===== config.mk =====
export PLATFORM = asap7
export DESIGN_NAME = arm_mem_loader
export DESIGN_NICKNAME = d
export VERILOG_FILES = /design/src/rtl/arm_loader_pkg.sv /design/src/rtl/arm_mem_loader.sv
export SDC_FILE = /design/constraint.sdc
export NUM_CORES = 1
export LEC_CHECK = 0
export BUFFER_PORTS_ARGS = -buffer_cell BUFx2_ASAP7_75t_R
export CORE_AREA = 1.5 1.5 17.8 16.3
export CORNER = TC
export CTS_CLUSTER_SIZE = 16
export DETAILED_ROUTE_END_ITERATION = 6
export DIE_AREA = 0 0 19.3 17.8
export PLACE_DENSITY_LB_ADDON = 0.3
export SYNTH_ARGS = -nofsm -noshare
export SYNTH_HDL_FRONTEND = slang
export SYNTH_SLANG_ARGS = --single-unit
export TNS_END_PERCENT = 50

===== constraint.sdc =====
# times in ps, capacitances in fF
create_clock -name clk -period 900 [get_ports clk]
set_input_delay 135 -clock clk [delete_from_list [all_inputs] [get_ports clk]]
set_output_delay 135 -clock clk [all_outputs]
set_load 0.5 [all_outputs]

===== src/rtl/arm_loader_pkg.sv =====
// Shared definitions for the ARM memory loader: FSM state encoding, header
// field positions and the END token.
// Optional feature macro used by the loader: LOADER_CHECKSUM_EN.
package arm_loader_pkg;

  typedef enum logic [2:0] {
    ST_HDR  = 3'd0,
    ST_DATA = 3'd1,
    ST_CHK  = 3'd2,
    ST_RUN  = 3'd3,
    ST_ERR  = 3'd4
  } ld_state_e;

  localparam int TGT_BIT  = 31;
  localparam int ADDR_MSB = 23;
  localparam int ADDR_LSB = 16;
  localparam int CNT_MSB  = 15;
  localparam int CNT_LSB  = 0;

  localparam logic [31:0] END_TOKEN = 32'hFFFF_FFFF;

endpackage


===== src/rtl/arm_mem_loader.sv =====
// Purpose : loads a 32-bit header/data word stream into instruction/data memory, holds the core until END.
// Latency : memory write strobe/addr/wdata registered, valid the cycle after the accepting transfer.
// Backpr. : in_ready high in HDR/DATA/CHK (1 word/clk), low in RUN/ERR (terminal until rst).
// Ports   : clk/rst (async active-high); in_valid/in_ready/in_data stream in;
//           ins_we/ins_addr/ins_wdata and dmem_we/dmem_addr/dmem_wdata memory write ports;
//           cpu_hold (core reset), done (END accepted), err (sticky protocol error).
// Macro   : LOADER_CHECKSUM_EN adds a trailer word per block that must equal the mod-2^32 data sum.
module arm_mem_loader
  import arm_loader_pkg::*;
#(
  parameter int INS_MEM_SIZE  = 32,
  parameter int DATA_MEM_SIZE = 64,
  parameter int IADDR_W       = 5,
  parameter int DADDR_W       = 6
) (
  input  logic               clk,
  input  logic               rst,
  input  logic               in_valid,
  output logic               in_ready,
  input  logic [31:0]        in_data,
  output logic               ins_we,
  output logic [IADDR_W-1:0] ins_addr,
  output logic [31:0]        ins_wdata,
  output logic               dmem_we,
  output logic [DADDR_W-1:0] dmem_addr,
  output logic [31:0]        dmem_wdata,
  output logic               cpu_hold,
  output logic               done,
  output logic               err
);

  // Depths widened by one bit so an 8-bit header address compares cleanly.
  localparam logic [8:0] INS_LIM  = 9'(INS_MEM_SIZE);
  localparam logic [8:0] DATA_LIM = 9'(DATA_MEM_SIZE);

  ld_state_e          state_q, state_d;
  logic               tgt_q, tgt_d;          // 0 = instruction memory, 1 = data memory
  logic [7:0]         addr_q, addr_d;        // start + k for the next data word
  logic [15:0]        rem_q, rem_d;          // words still expected in the block
  logic               in_ready_q, in_ready_d;
  logic               cpu_hold_q, cpu_hold_d;
  logic               done_q, done_d;
  logic               err_q, err_d;
  logic               ins_we_q, ins_we_d;
  logic               dmem_we_q, dmem_we_d;
  logic [IADDR_W-1:0] ins_addr_q, ins_addr_d;
  logic [DADDR_W-1:0] dmem_addr_q, dmem_addr_d;
  logic [31:0]        wdata_q, wdata_d;
`ifdef LOADER_CHECKSUM_EN
  logic [31:0]        sum_q, sum_d;
`endif

  logic       xfer;
  logic       hdr_tgt;
  logic [7:0] hdr_addr;
  logic [15:0] hdr_cnt;

  assign xfer     = in_valid & in_ready_q;
  assign hdr_tgt  = in_data[TGT_BIT];
  assign hdr_addr = in_data[ADDR_MSB:ADDR_LSB];
  assign hdr_cnt  = in_data[CNT_MSB:CNT_LSB];

  function automatic logic out_of_range(input logic tgt, input logic [7:0] a);
    return tgt ? ({1'b0, a} >= DATA_LIM) : ({1'b0, a} >= INS_LIM);
  endfunction

  always_comb begin
    state_d     = state_q;
    tgt_d       = tgt_q;
    addr_d      = addr_q;
    rem_d       = rem_q;
    ins_we_d    = 1'b0;
    dmem_we_d   = 1'b0;
    ins_addr_d  = ins_addr_q;
    dmem_addr_d = dmem_addr_q;
    wdata_d     = wdata_q;
`ifdef LOADER_CHECKSUM_EN
    sum_d       = sum_q;
`endif

    case (state_q)
      ST_HDR: begin
        if (xfer) begin
          // END is checked first: its address field (0xFF) would otherwise read as out of range.
          if (in_data == END_TOKEN) begin
            state_d = ST_RUN;
          end else if (out_of_range(hdr_tgt, hdr_addr)) begin
            state_d = ST_ERR;
          end else begin
            tgt_d  = hdr_tgt;
            addr_d = hdr_addr;
            rem_d  = hdr_cnt;
`ifdef LOADER_CHECKSUM_EN
            sum_d   = 32'd0;
            // An empty block still carries a (zero) trailer.
            state_d = (hdr_cnt != 16'd0) ? ST_DATA : ST_CHK;
`else
            state_d = (hdr_cnt != 16'd0) ? ST_DATA : ST_HDR;
`endif
          end
        end
      end

      ST_DATA: begin
        if (xfer) begin
          if (out_of_range(tgt_q, addr_q)) begin
            // Overflowing word is dropped; earlier words of the block stay written.
            state_d = ST_ERR;
          end else begin
            ins_we_d    = ~tgt_q;
            dmem_we_d   = tgt_q;
            ins_addr_d  = addr_q[IADDR_W-1:0];
            dmem_addr_d = addr_q[DADDR_W-1:0];
            wdata_d     = in_data;
            addr_d      = addr_q + 8'd1;
            rem_d       = rem_q - 16'd1;
`ifdef LOADER_CHECKSUM_EN
            sum_d = sum_q + in_data;
            if (rem_q == 16'd1) state_d = ST_CHK;
`else
            if (rem_q == 16'd1) state_d = ST_HDR;
`endif
          end
        end
      end

`ifdef LOADER_CHECKSUM_EN
      ST_CHK: begin
        if (xfer) state_d = (in_data == sum_q) ? ST_HDR : ST_ERR;
      end
`endif

      ST_RUN: state_d = ST_RUN;
      ST_ERR: state_d = ST_ERR;
      default: state_d = ST_ERR;
    endcase

    // Status outputs are registered copies of the next-state decode.
    in_ready_d = (state_d == ST_HDR) || (state_d == ST_DATA) || (state_d == ST_CHK);
    cpu_hold_d = (state_d != ST_RUN);
    done_d     = (state_d == ST_RUN);
    err_d      = (state_d == ST_ERR);
  end

  always_ff @(posedge clk or posedge rst) begin
    if (rst) begin
      state_q     <= ST_HDR;
      tgt_q       <= 1'b0;
      addr_q      <= 8'd0;
      rem_q       <= 16'd0;
      in_ready_q  <= 1'b1;
      cpu_hold_q  <= 1'b1;
      done_q      <= 1'b0;
      err_q       <= 1'b0;
      ins_we_q    <= 1'b0;
      dmem_we_q   <= 1'b0;
      ins_addr_q  <= '0;
      dmem_addr_q <= '0;
      wdata_q     <= 32'd0;
`ifdef LOADER_CHECKSUM_EN
      sum_q       <= 32'd0;
`endif
    end else begin
      state_q     <= state_d;
      tgt_q       <= tgt_d;
      addr_q      <= addr_d;
      rem_q       <= rem_d;
      in_ready_q  <= in_ready_d;
      cpu_hold_q  <= cpu_hold_d;
      done_q      <= done_d;
      err_q       <= err_d;
      ins_we_q    <= ins_we_d;
      dmem_we_q   <= dmem_we_d;
      ins_addr_q  <= ins_addr_d;
      dmem_addr_q <= dmem_addr_d;
      wdata_q     <= wdata_d;
`ifdef LOADER_CHECKSUM_EN
      sum_q       <= sum_d;
`endif
    end
  end

  assign in_ready   = in_ready_q;
  assign cpu_hold   = cpu_hold_q;
  assign done       = done_q;
  assign err        = err_q;
  assign ins_we     = ins_we_q;
  assign ins_addr   = ins_addr_q;
  assign ins_wdata  = wdata_q;
  assign dmem_we    = dmem_we_q;
  assign dmem_addr  = dmem_addr_q;
  assign dmem_wdata = wdata_q;

endmodule


# Word level (Yosys, flattened, before mapping)
# Index checks and enable logic that the tools add are counted.
op_classes:
  muxes: 28
  n_reduce_logical: 9
  bitwise_logic: 5
  order_cmp: 4
  add_sub_neg: 2
  eq_ne: 14
op_table:
  columns: ["op", "n"]
  rows:
  - ["16-bit 2-to-1 mux", 5]
  - ["8-bit 2-to-1 mux", 5]
  - ["32-bit equality test, second input constant", 1]
  - ["16-bit one-hot mux with 2 select lines", 1]
  - ["3-bit 2-to-1 mux", 6]
  - ["16-bit by 1-bit equality test with 1-bit output, second input constant", 1]
  - ["8-bit by 6-bit >= comparator with 1-bit output, second input constant", 2]
  - ["8-bit by 7-bit >= comparator with 1-bit output, second input constant", 2]
  - ["8-bit one-hot mux with 2 select lines", 1]
  - ["16-bit nonzero test", 1]
  - ["16-bit by 1-bit subtractor with 16-bit output, second input constant", 1]
  - ["2-bit inequality test, second input constant", 5]
  - ["3-bit by 2-bit equality test with 1-bit output, second input constant", 3]
  - ["1-bit 2-to-1 mux", 9]
  - ["3-bit one-hot mux with 3 select lines", 1]
  - ["8-bit by 1-bit adder with 8-bit output, second input constant", 1]
  - ["3-bit by 1-bit equality test with 1-bit output, second input constant", 2]
  - ["3-bit zero test", 2]
  - ["6-bit AND reduction", 1]
  - ["1-bit NOT", 4]
  - ["4-bit AND reduction", 1]
  - ["3-bit equality test, second input constant", 1]
  - ["3-bit by 2-bit inequality test with 1-bit output, second input constant", 1]
  - ["3-bit AND reduction", 1]
  - ["3 further kinds", 4]
totals:
  regBits: 77
  in_bits: 35

# Logic depth before layout (Yosys ltp)
# Gate-level depths: netlist of run 1.
depth:
  depth_word: 9
  ltp_mapped: 7
  mapped_depth_nobuf: 5

# Worst setup path before layout of run 1
# Ideal clock, no wire load.
synth_path:
  path_type: "input to register"
  startpoint: "input port in_valid"
  endpoint: "register addr_q[3]"
  arrival_ps: 291.3
  cell_stages: 6
  t_required_ps: 872.4
  setup_slack_ps: 581.1
  path_buffers: 1
  setup_ps: 27.6
  path_cell_list: "NAND2x1 > OR3x1 > AO21x1 > BUFx2 > AO21x1 > AOI22x1"
synth_between:
  elab_chain_cells: 3
  word_cells_on_any_way: 4
  classes_between: "eq/ne: 2; bitwise: 1; reduce/logical: 1"
synth_lines:
  columns: ["element", "line", "text"]
  rows:
  - ["start, declared", "arm_mem_loader.sv:18", "input logic in_valid,"]
  - ["1-bit bitwise AND *", "arm_mem_loader.sv:58", "assign xfer = in_valid & in_ready_q;"]
  - ["2-bit inequality test (no line)", null, null]
  - ["6-bit AND reduction (no line) *", null, null]
  - ["end signal, assigned", "arm_mem_loader.sv:166", "addr_q <= addr_d;"]
  - ["end, declared", "arm_mem_loader.sv:38", "logic [7:0] addr_q, addr_d;"]
# Every way passes the cells marked *; elsewhere a longest branch is shown, timed or not.
# A chain may end at the register's enable or synchronous reset.

# Final worst setup path of run 1
layout_path:
  startpoint: "register state_q[1]"
  endpoint: "register dmem_addr_q[4] (netlist: dmem_addr[4])"
layout_between:
  elab_chain_cells: 2
layout_lines:
  columns: ["element", "line", "text"]
  rows:
  - ["start, declared", "arm_mem_loader.sv:36", "ld_state_e state_q, state_d;"]
  - ["start signal, assigned", "arm_mem_loader.sv:164", "state_q <= state_d;"]
  - ["3-bit by 1-bit equality test with 1-bit output", "arm_mem_loader.sv:81", "case (state_q)"]
  - ["3-bit AND reduction (no line)", null, null]
  - ["end signal, assigned", "arm_mem_loader.sv:175", "dmem_addr_q <= dmem_addr_d;"]
  - ["end, declared", "arm_mem_loader.sv:47", "logic [DADDR_W-1:0] dmem_addr_q, dmem_addr_d;"]
# No other way between the ends.

==> impl_metrics.json, run 1 <==
{
  "cts_tree": "done",
  "async_flop_share_pct": 100,
  "cts-htree-levels": 3,
  "vias": 4338,
  "required_ps": 945,
  "wl_per_cell_um": 2.09,
  "max_freq_mhz": 2300,
  "pin_count": 116,
  "core-area_sq_um": 237,
  "critical_path_peak_fanout": 65,
  "place.gp.congestion": 0.521,
  "numCtsBuffers": 9,
  "tightest_slew_ps": 247,
  "final_util_pct": 29.7,
  "power_w": 0.000149,
  "hp-start": "rem_q[6]$_DFFE_PP0P_",
  "hold_class": "reg -> reg",
  "yosys.area.top_type": "DFFASRHQNx1",
  "synthCells": 430,
  "initialDrtViolationCount": 117,
  "yosysTopAreaCellShare_pct": 45.4,
  "synth_ff_type": "DFFASRHQNx1",
  "final_common_cell": "BUFx2",
  "cp_top_family": "simple AND/OR/NAND/NOR gates",
  "gr-total-overflow": 0,
  "vdd_drop_max_uv": 707,
  "die_area_sq_um": 344,
  "dpl.cell_count": 670,
  "postCtsSetupBuffers": 0,
  "clock-root-buffer": "BUFx4",
  "synth_area_sq_um": 58.4,
  "post-route-period-util_pct": 48.2,
  "cp-startpoint": "state_q[1]$_DFF_PP0_",
  "worstHoldPathCells": 1,
  "path_buf_inv": 1,
  "diodes": 0,
  "path_clk_slew_ps": 21,
  "first_global_vias": 4073,
  "syn_to_final_growth_pct": 20.3,
  "yosysUniqueCellTypes": 31,
  "slowest_stage": "BUFx3",
  "synth.top_cells.by_area": "DFFASRHQNx1, OA21x2, NAND2x1",
  "drive_gt1_share_pct": 35.7,
  "power.leakage_nw": 61.6,
  "clock_latency_ps": 63,
  "cts.sinks": 70,
  "grt_pass1_wl_um": 2200,
  "ys_warn_count": 1,
  "finClkSkew_ps": 3.88,
  "final-max-slew-violation-count": 0,
  "crit_type": "reg -> reg",
  "cts_hold_buf": 0,
  "fin_cells": 685,
  "cts_max_path_buffers": 2,
  "chipHeight_um": 17.8,
  "status": "completed",
  "final_antenna_net_count": 0,
  "rows": 54,
  "slowest_delay_ps": 84,
  "ff2ff_path_depth": 6,
  "crit_chain": "NAND2x1 -> OR3x1 -> OR3x1 -> BUFx3 -> NAND2x1 -> OA21x2",
  "r2r_end": "dmem_addr[4]$_DFFE_PP0P_",
  "grt_use_total_pct": 5.04,
  "rsz0062_at_grt": "false",
  "arrival_ps": 479,
  "grt_max_degree": 71,
  "endpoint_kind": "register",
  "firstDrtPassIters": 4,
  "hold_end": "rem_q[6]$_DFFE_PP0P_",
  "setup_viol": 0,
  "p_per_area_mw_per_mm2": 2110,
  "portBuffers": 115,
  "fillers": 1141,
  "yosysSeqAreaShare_pct": 45.4,
  "drv_cap": 0,
  "start_kind": "register",
  "routed_wl_um": 1430,
  "die_w_um": 19.3,
  "dp_hpwl_um": 1080,
  "r2r-start": "state_q[1]$_DFF_PP0_",
  "routed_via_density": 6.33,
  "slew_headroom_pct": 22.7,
  "drc": 0,
  "finalHoldViolations": 0,
  "rrSetupSlack_ps": 466,
  "finalNetCount": 608,
  "synth_area_per_cell_sq_um": 0.136,
  "synth-seq-cells": 70,
  "finalSetupTns_ps": 0,
  "cp.depth": 6,
  "mostFrequentLayoutCells": "BUFx2, DFFASRHQNx1, TIEHIx1",
  "start_util_pct": 24.6,
  "cts_resized": 0,
  "finalCriticalPeriod_ps": 434
}
## per-layer routing
layer | track usage (%) | wire, um | vias up
M7 | 0 | 0 | -
M6 | 0 | 0 | 0
M5 | 2.52 | 88 | 0
M4 | 1.78 | 144 | 77
M3 | 8.88 | 616 | 291
M2 | 11.8 | 581 | 2361
M1 | - | - | 1609
## worst register-to-register path, delay by kind of cell (launching register included)
family,cells,stage delay [ps]
DFF,1,82
and+or+nand+nor,4,221
buffers and inverters,1,86
AOI/OAI and AO/OA,1,27
## report_power, final
group / internal [W] / leakage (nW) / switching [W]
Clock: 0.0000332 / 2.06 / 0.0000305
Sequential: 0.0000734 / 13.7 / 0
Combinational: 0.00000346 / 45.8 / 0.00000789
Total: 0.000110 / 61.6 / 0.0000384
## metrics by stage
stage               area (sq um)  hold WS [ps]  setup WS (ps)
floorplan                   61.4          54.7            495
global placement            68.6          56.8            426
detailed placement          68.6          57.4            421
CTS                         70.3          57.2            484
global route                70.3          58.9            454
finish                      70.3          57.4            466
## kinds of logic (layout without fill, tap and decap cells)
family,count (synthesis),after routing,share of synthesized area (%)
buffers and inverters,123,201,13.1
AO/OA/AOI/OAI,118,118,22.8
AND/OR/NAND/NOR,118,118,18.6
flip-flops,70,70,45.4
other,1,70,0.0749
## synthesized netlist by cell type (2+ instances only)
cell and number:
OAI21x1 11, OR4x1 5, OA21x2 50, NAND2x1 52, AO21x1 20, AOI22x1 10
AO211x2 2, BUFx2 44, AND5x1 4, OA211x2 5, OR2x2 8, BUFx6f 5
INVx1 66, NOR2x1 9, BUFx3 6, AND2x2 4, AND3x1 8, OAI22x1 9
DFFASRHQNx1 70, OR5x1 2, OR3x1 12, AOI21x1 7, AND4x1 13
## sequential cells by signal, summed over array words and instances (netlist names)
name and flops:
dmem_wdata 32, rem_q 16, addr_q 8, ins_addr 4, dmem_addr 2, state_q 2
cpu_hold 1, dmem_we 1, err 1, in_ready 1, ins_we 1, tgt_q 1
## worst max path at each step
stage                                  to  slack (ps)
5_1_grt           ins_addr[3]$_DFFE_PP0P_         454
2_1_floorplan          cpu_hold$_DFF_PP1_         495
4_1_cts           ins_addr[0]$_DFFE_PP0P_         484
3_3_place_gp   dmem_wdata[25]$_DFFE_PP0P_         426
3_5_place_dp      ins_addr[0]$_DFFE_PP0P_         421
6_report         dmem_addr[4]$_DFFE_PP0P_         466
## cell type report
cell class              count  area (sq um)  area share, %
flip-flops and latches     70          26.5           37.8
multi-input cells         236          24.1           34.4
repair buffers            119          8.73           12.4
inverters                  67          2.96           4.21
well taps                 108          3.15           4.48
tie cells                  70          3.06           4.36
clock buffers              15          1.69           2.41
No activity file was read; power rests on OpenSTA's default activity.
==> run 2, diff against run 1 <==
--- a/config.mk
+++ b/config.mk
@@ -5,12 +5,13 @@
 export SDC_FILE = /design/constraint.sdc
 export NUM_CORES = 1
 export LEC_CHECK = 0
+export ABC_AREA = 1
 export BUFFER_PORTS_ARGS = -buffer_cell BUFx2_ASAP7_75t_R
-export CORE_AREA = 1.5 1.5 17.8 16.3
+export CORE_AREA = 1.5 1.5 18.4 16.9
 export CORNER = TC
 export CTS_CLUSTER_SIZE = 16
 export DETAILED_ROUTE_END_ITERATION = 6
-export DIE_AREA = 0 0 19.3 17.8
+export DIE_AREA = 0 0 19.9 18.4
 export PLACE_DENSITY_LB_ADDON = 0.3
 export SYNTH_ARGS = -nofsm -noshare
 export SYNTH_HDL_FRONTEND = slang
==> constraint.sdc (replaced) <==
# times in ps, capacitances in fF
create_clock -name clk -period 380 [get_ports clk]
set_input_delay 57 -clock clk [delete_from_list [all_inputs] [get_ports clk]]
set_output_delay 57 -clock clk [all_outputs]
set_load 0.5 [all_outputs]
==> run 2 against run 1 <==
Net effect: largest power group unchanged; worst setup slack lost 390 ps; critical path depth grew 2; sequential power grew 130%; utilization grew 0.25 points; die area grew 6.6%.
==> impl_metrics.json, run 2 <==
{
  "top_layer": "M5",
  "initialDrtViolationCount": 67,
  "rrSetupSlack_ps": 80,
  "dp_hpwl_um": 1120,
  "endpoint_kind": "register",
  "finClkSkew_ps": 3.98,
  "wl_m2_um": 617,
  "rows": 56,
  "drive_gt1_share_pct": 25.8,
  "r2r_end": "rem_q[10]$_DFFE_PP0P_",
  "regArea_sq_um": 26.5,
  "start_kind": "register",
  "synth_ff_type": "DFFASRHQNx1",
  "ys_warn_count": 1,
  "grt_use_total_pct": 4.81,
  "power.leakage_nw": 63.7,
  "pin_count": 116,
  "synth.top_cells.by_area": "DFFASRHQNx1, NOR2x1, AO21x1",
  "yosysUniqueCellTypes": 30,
  "cp_top_family": "simple AND/OR/NAND/NOR gates",
  "final_common_cell": "BUFx2",
  "vias": 4394,
  "setup_viol": 0,
  "start_util_pct": 24.8,
  "slew_headroom_pct": 60.8,
  "tightest_slew_ps": 125,
  "m4WireLength_um": 124,
  "chipHeight_um": 18.4,
  "die_area_sq_um": 366,
  "synth_area_sq_um": 63.1,
  "slowest_delay_ps": 78,
  "max_freq_mhz": 3330,
  "wl_m3_um": 604,
  "synth-seq-cells": 70,
  "first_global_vias": 4128,
  "path_buf_inv": 2,
  "final-max-slew-violation-count": 0,
  "synth_area_per_cell_sq_um": 0.127,
  "arrival_ps": 358,
  "cts-htree-levels": 3,
  "finalNetCount": 682,
  "ff2ff_path_depth": 8,
  "diodes": 0,
  "routed_wl_um": 1430,
  "clock_latency_ps": 65,
  "p_per_area_mw_per_mm2": 4900,
  "setup_ws_ps": 79.9,
  "drv_cap": 0,
  "yosysTopAreaCellShare_pct": 42.1,
  "final_util_pct": 29.9,
  "finalCriticalPeriod_ps": 300,
  "async_flop_share_pct": 100,
  "routed_via_density": 5.75,
  "yosysSeqAreaShare_pct": 42.1,
  "cts_hold_buf": 0,
  "fillers": 1265,
  "crit_chain": "NAND2x2 -> INVx2 -> NAND3x2 -> NOR2x2 -> NOR2x2 -> NOR2x1 -> INVx1 -> OAI21x1",
  "status": "completed",
  "fin_cells": 764,
  "numCtsBuffers": 9,
  "gr-total-overflow": 0,
  "post-route-period-util_pct": 79.0,
  "grt_pass1_wl_um": 2190,
  "drc": 0,
  "cts.sinks": 70,
  "synth.most_common_cell": "NOR2x1",
  "largest_reg_flops": 32,
  "vdd_drop_max_uv": 1480,
  "place_ws_ps": 75.9,
  "required_ps": 438,
  "postCtsSetupBuffers": 0,
  "slowest_stage": "DFFASRHQNx1",
  "mostFrequentLayoutCells": "BUFx2, NOR2x1, INVx1",
  "r2r-start": "state_q[1]$_DFF_PP0_",
  "path_clk_slew_ps": 24,
  "finalHoldViolations": 0,
  "cts_tree": "done",
  "yosys.area.top_type": "DFFASRHQNx1",
  "wl_per_cell_um": 1.87,
  "core-area_sq_um": 255,
  "grt_max_degree": 60,
  "synthCells": 498,
  "critical_path_peak_fanout": 16,
  "portBuffers": 115,
  "final_antenna_net_count": 0,
  "die_w_um": 19.9,
  "cts_resized": 0,
  "firstDrtPassIters": 4,
  "syn_to_final_growth_pct": 20.8,
  "finalSetupTns_ps": 0,
  "clock-root-buffer": "BUFx4",
  "cts_max_path_buffers": 2,
  "multi_input_area_sq_um": 28.9,
  "hold_class": "in -> async",
  "place.gp.congestion": 0.545,
  "path_common_cell": "NOR2x2",
  "dpl.cell_count": 748,
  "crit_type": "reg -> reg",
  "yosys-top-cells-count": "NOR2x1, INVx1, DFFASRHQNx1",
  "rsz0062_at_grt": "false"
}
run 2: where the power goes:
group          internal [W]  switching, W  leakage, nW
registers          0.000171             0         13.6
clock network     0.0000860     0.0000831         2.50
logic            0.00000990     0.0000226         47.6
total              0.000267      0.000106         63.7
run 2: cell families after synthesis:
logic type / Yosys count / share of synthesized area (%)
AND/OR/NAND/NOR: 183 / 27.2
buffers and inverters: 130 / 12.1
XOR/XNOR: 4 / 1.02
other: 1 / 0.0693
flip-flops: 70 / 42.1
AO/OA/AOI/OAI: 110 / 17.5
run 2: worst max-delay path by stage:
stage / start / endpoint / cells past startpoint
3_3_place_gp: in_valid / rem_q[11]$_DFFE_PP0P_ / 8
3_5_place_dp: in_valid / rem_q[11]$_DFFE_PP0P_ / 8
5_1_grt: state_q[1]$_DFF_PP0_ / rem_q[10]$_DFFE_PP0P_ / 8
2_1_floorplan: rst / cpu_hold$_DFF_PP1_ / 1
6_report: state_q[1]$_DFF_PP0_ / rem_q[10]$_DFFE_PP0P_ / 8
4_1_cts: state_q[1]$_DFF_PP0_ / rem_q[10]$_DFFE_PP0P_ / 8
run 2: area by class of cell:
| type | count | area share, % |
|---|---|---|
| Tie cell | 70 | 4.02 |
| Sequential cell | 70 | 34.8 |
| Inverter | 77 | 4.50 |
| Timing Repair Buffer | 122 | 11.9 |
| Clock inverter | 3 | 0.364 |
| Multi-Input combinational cell | 297 | 37.9 |
| Clock buffer | 13 | 2.20 |
| Tap cell | 112 | 4.29 |
run 2: routing by layer:
| metal | vias up | global-route usage [%] |
|---|---|---|
| M1 | 1739 | - |
| M2 | 2364 | 11.8 |
| M3 | 214 | 8.27 |
| M4 | 77 | 1.67 |
| M5 | 0 | 2.07 |
| M6 | 0 | 0 |
| M7 | - | 0 |
run 2: stage by stage:
step	hold WS [ps]	total power (W)	area (sq um)
after floorplan	54.8	0.000195	66.1
after global placement	56.9	0.000210	74.2
after detailed placement	56.6	0.000210	74.2
after CTS	2.22	0.000377	76.2
after global routing	1.42	0.000386	76.2
final	4.35	0.000373	76.2
==> run 3, diff against run 2 <==
==> constraint.sdc (replaced) <==
# times in ps, capacitances in fF
create_clock -name clk -period 271 [get_ports clk]
set_input_delay 40.65 -clock clk [delete_from_list [all_inputs] [get_ports clk]]
set_output_delay 40.65 -clock clk [all_outputs]
set_load 0.5 [all_outputs]
==> run 3 against run 2 <==
Net effect: the flow now finishes with violations (negative setup slack); routed wire length increased by 4.5%; fmax grew 10%; critical path depth did not move; hold slack worse by 0.38 ps; power is 39% higher.
==> impl_metrics.json, run 3 (same netlist as run 2, synthesis figures left out) <==
{
  "start_kind": "register",
  "finClkSkew_ps": 5.15,
  "cts_tree": "done",
  "worstHoldPathCells": 2,
  "diodes": 0,
  "core-area_sq_um": 255,
  "arrival_ps": 320,
  "clock_latency_ps": 65,
  "sw_frac_of_total_pct": 28.6,
  "routed_wl_um": 1500,
  "final_common_cell": "BUFx2",
  "die_w_um": 19.9,
  "clock_power_share_pct": 43.4,
  "place_ws_ps": 3.55,
  "hold_class": "in -> reg",
  "slew_headroom_pct": 73.3,
  "place.gp.congestion": 0.539,
  "grt_use_total_pct": 5.04,
  "vias": 4753,
  "tightest_slew_ps": 85.4,
  "grt_pass1_wl_um": 2330,
  "setup_viol": 5,
  "violations": "negative setup slack",
  "cts.sinks": 70,
  "start_util_pct": 24.8,
  "final_util_pct": 32.0,
  "first_global_vias": 4470,
  "pin_count": 116,
  "clock-root-buffer": "BUFx4",
  "mostFrequentLayoutCells": "BUFx2, NOR2x1, INVx1",
  "syn_to_final_growth_pct": 29.4,
  "rsz0062_at_grt": "true",
  "numCtsBuffers": 9,
  "share_comb_of_total_power_pct": 10.1,
  "critical_path_peak_fanout": 38,
  "final-max-slew-violation-count": 0,
  "initialDrtViolationCount": 115,
  "routed_via_density": 5.81,
  "wl_m2_um": 602,
  "path_clk_slew_ps": 25,
  "finalHoldViolations": 0,
  "dp_hpwl_um": 1190,
  "crit_type": "reg -> reg",
  "seq_power_share_pct": 46.5,
  "post-route-period-util_pct": 100,
  "chipHeight_um": 18.4,
  "p_switching_w": 0.000148,
  "drive_gt1_share_pct": 32.3,
  "grt_max_degree": 39,
  "portBuffers": 115,
  "drv_cap": 0,
  "largest_reg_flops": 32,
  "vdd_drop_max_uv": 1610,
  "rows": 56,
  "fin_hold_ws_ps": 3.97,
  "ff2ff_path_depth": 8,
  "finalSetupTns_ps": -4.60,
  "p_per_area_mw_per_mm2": 6340,
  "max_freq_mhz": 3670,
  "firstDrtPassIters": 4,
  "cts-htree-levels": 3,
  "endpoint_kind": "register",
  "m4WireLength_um": 123,
  "drc": 0,
  "final_antenna_net_count": 0,
  "cts_max_path_buffers": 2,
  "power_w": 0.000517,
  "finalCriticalPeriod_ps": 272,
  "setup_ws_ps": -1.34,
  "finalNetCount": 736,
  "gr-total-overflow": 0,
  "status": "complete, but fails checks",
  "required_ps": 319,
  "power.leakage_nw": 74.5,
  "wl_m3_um": 693,
  "die_area_sq_um": 366,
  "wl_per_cell_um": 1.83,
  "internal-power_w": 0.000369
}
-- run 3: cell type report --
| cell class | count | area (sq um) |
|---|---|---|
| Clock buffer | 14 | 1.62 |
| Clock inverter | 2 | 0.160 |
| Fill cell | 1293 | 173 |
| Inverter | 77 | 3.44 |
| Multi-Input combinational cell | 297 | 29.2 |
| Sequential cell | 70 | 26.5 |
| Tap cell | 112 | 3.27 |
| Tie cell | 70 | 3.06 |
| Timing Repair Buffer | 176 | 14.3 |
-- run 3: power groups by stage --
stage                     Clock (W)  Sequential, W  Combinational, W
final                      0.000225       0.000240         0.0000524
after global routing       0.000239       0.000240         0.0000563
after global placement            0       0.000248         0.0000476
after floorplan                   0       0.000248         0.0000245
after CTS                  0.000229       0.000240         0.0000507
after detailed placement          0       0.000248         0.0000476
-- run 3: path summary, 6_finish.rpt --
path | start | endpoint | slack, ps
min in group asynchronous | rst | dmem_wdata[24]$_DFFE_PP0P_ | 4
setup reg to reg | state_q[1]$_DFF_PP0_ | dmem_wdata[13]$_DFFE_PP0P_ | -1
hold / removal | in_data[7] | dmem_wdata[7]$_DFFE_PP0P_ | 4
setup / recovery | state_q[1]$_DFF_PP0_ | dmem_wdata[13]$_DFFE_PP0P_ | -1
max in group asynchronous | rst | cpu_hold$_DFF_PP1_ | 179
hold reg to reg | rem_q[15]$_DFFE_PP0P_ | rem_q[15]$_DFFE_PP0P_ | 56
-- run 3: through the flow --
step / instance area [sq um] / cells
floorplan: 66.1 / 567
global placement: 77.6 / 780
detailed placement: 77.6 / 780
CTS: 80.2 / 808
global route: 81.6 / 818
finish: 81.6 / 818
-- run 3: critical path, cell delays in order (launching register included) --
cell and delay, ps:
DFFASRHQNx1 71, NAND2x2 25, NOR2x2 17, NAND2x2 19, NOR2x2 18, BUFx6f 24
BUFx12f 20, NOR2x1 20, AO21x1 19
-- run 3: routing by layer --
layer	up-vias	global-route usage (%)	share of wire (%)
M4	83	1.68	8.2
M5	0	2.26	5.0
M3	216	9.36	46
M2	2607	11.6	40
M6	0	0	0
M7	-	0	0
M1	1847	-	-
-- run 3: timing repair --
action                                 in CTS  in global routing
resized for setup                           0                 13
hold buffers                               12                  9
endpoints found under the hold margin      24                  9
setup endpoints to repair                   0                 25
setup buffers                               0                  1
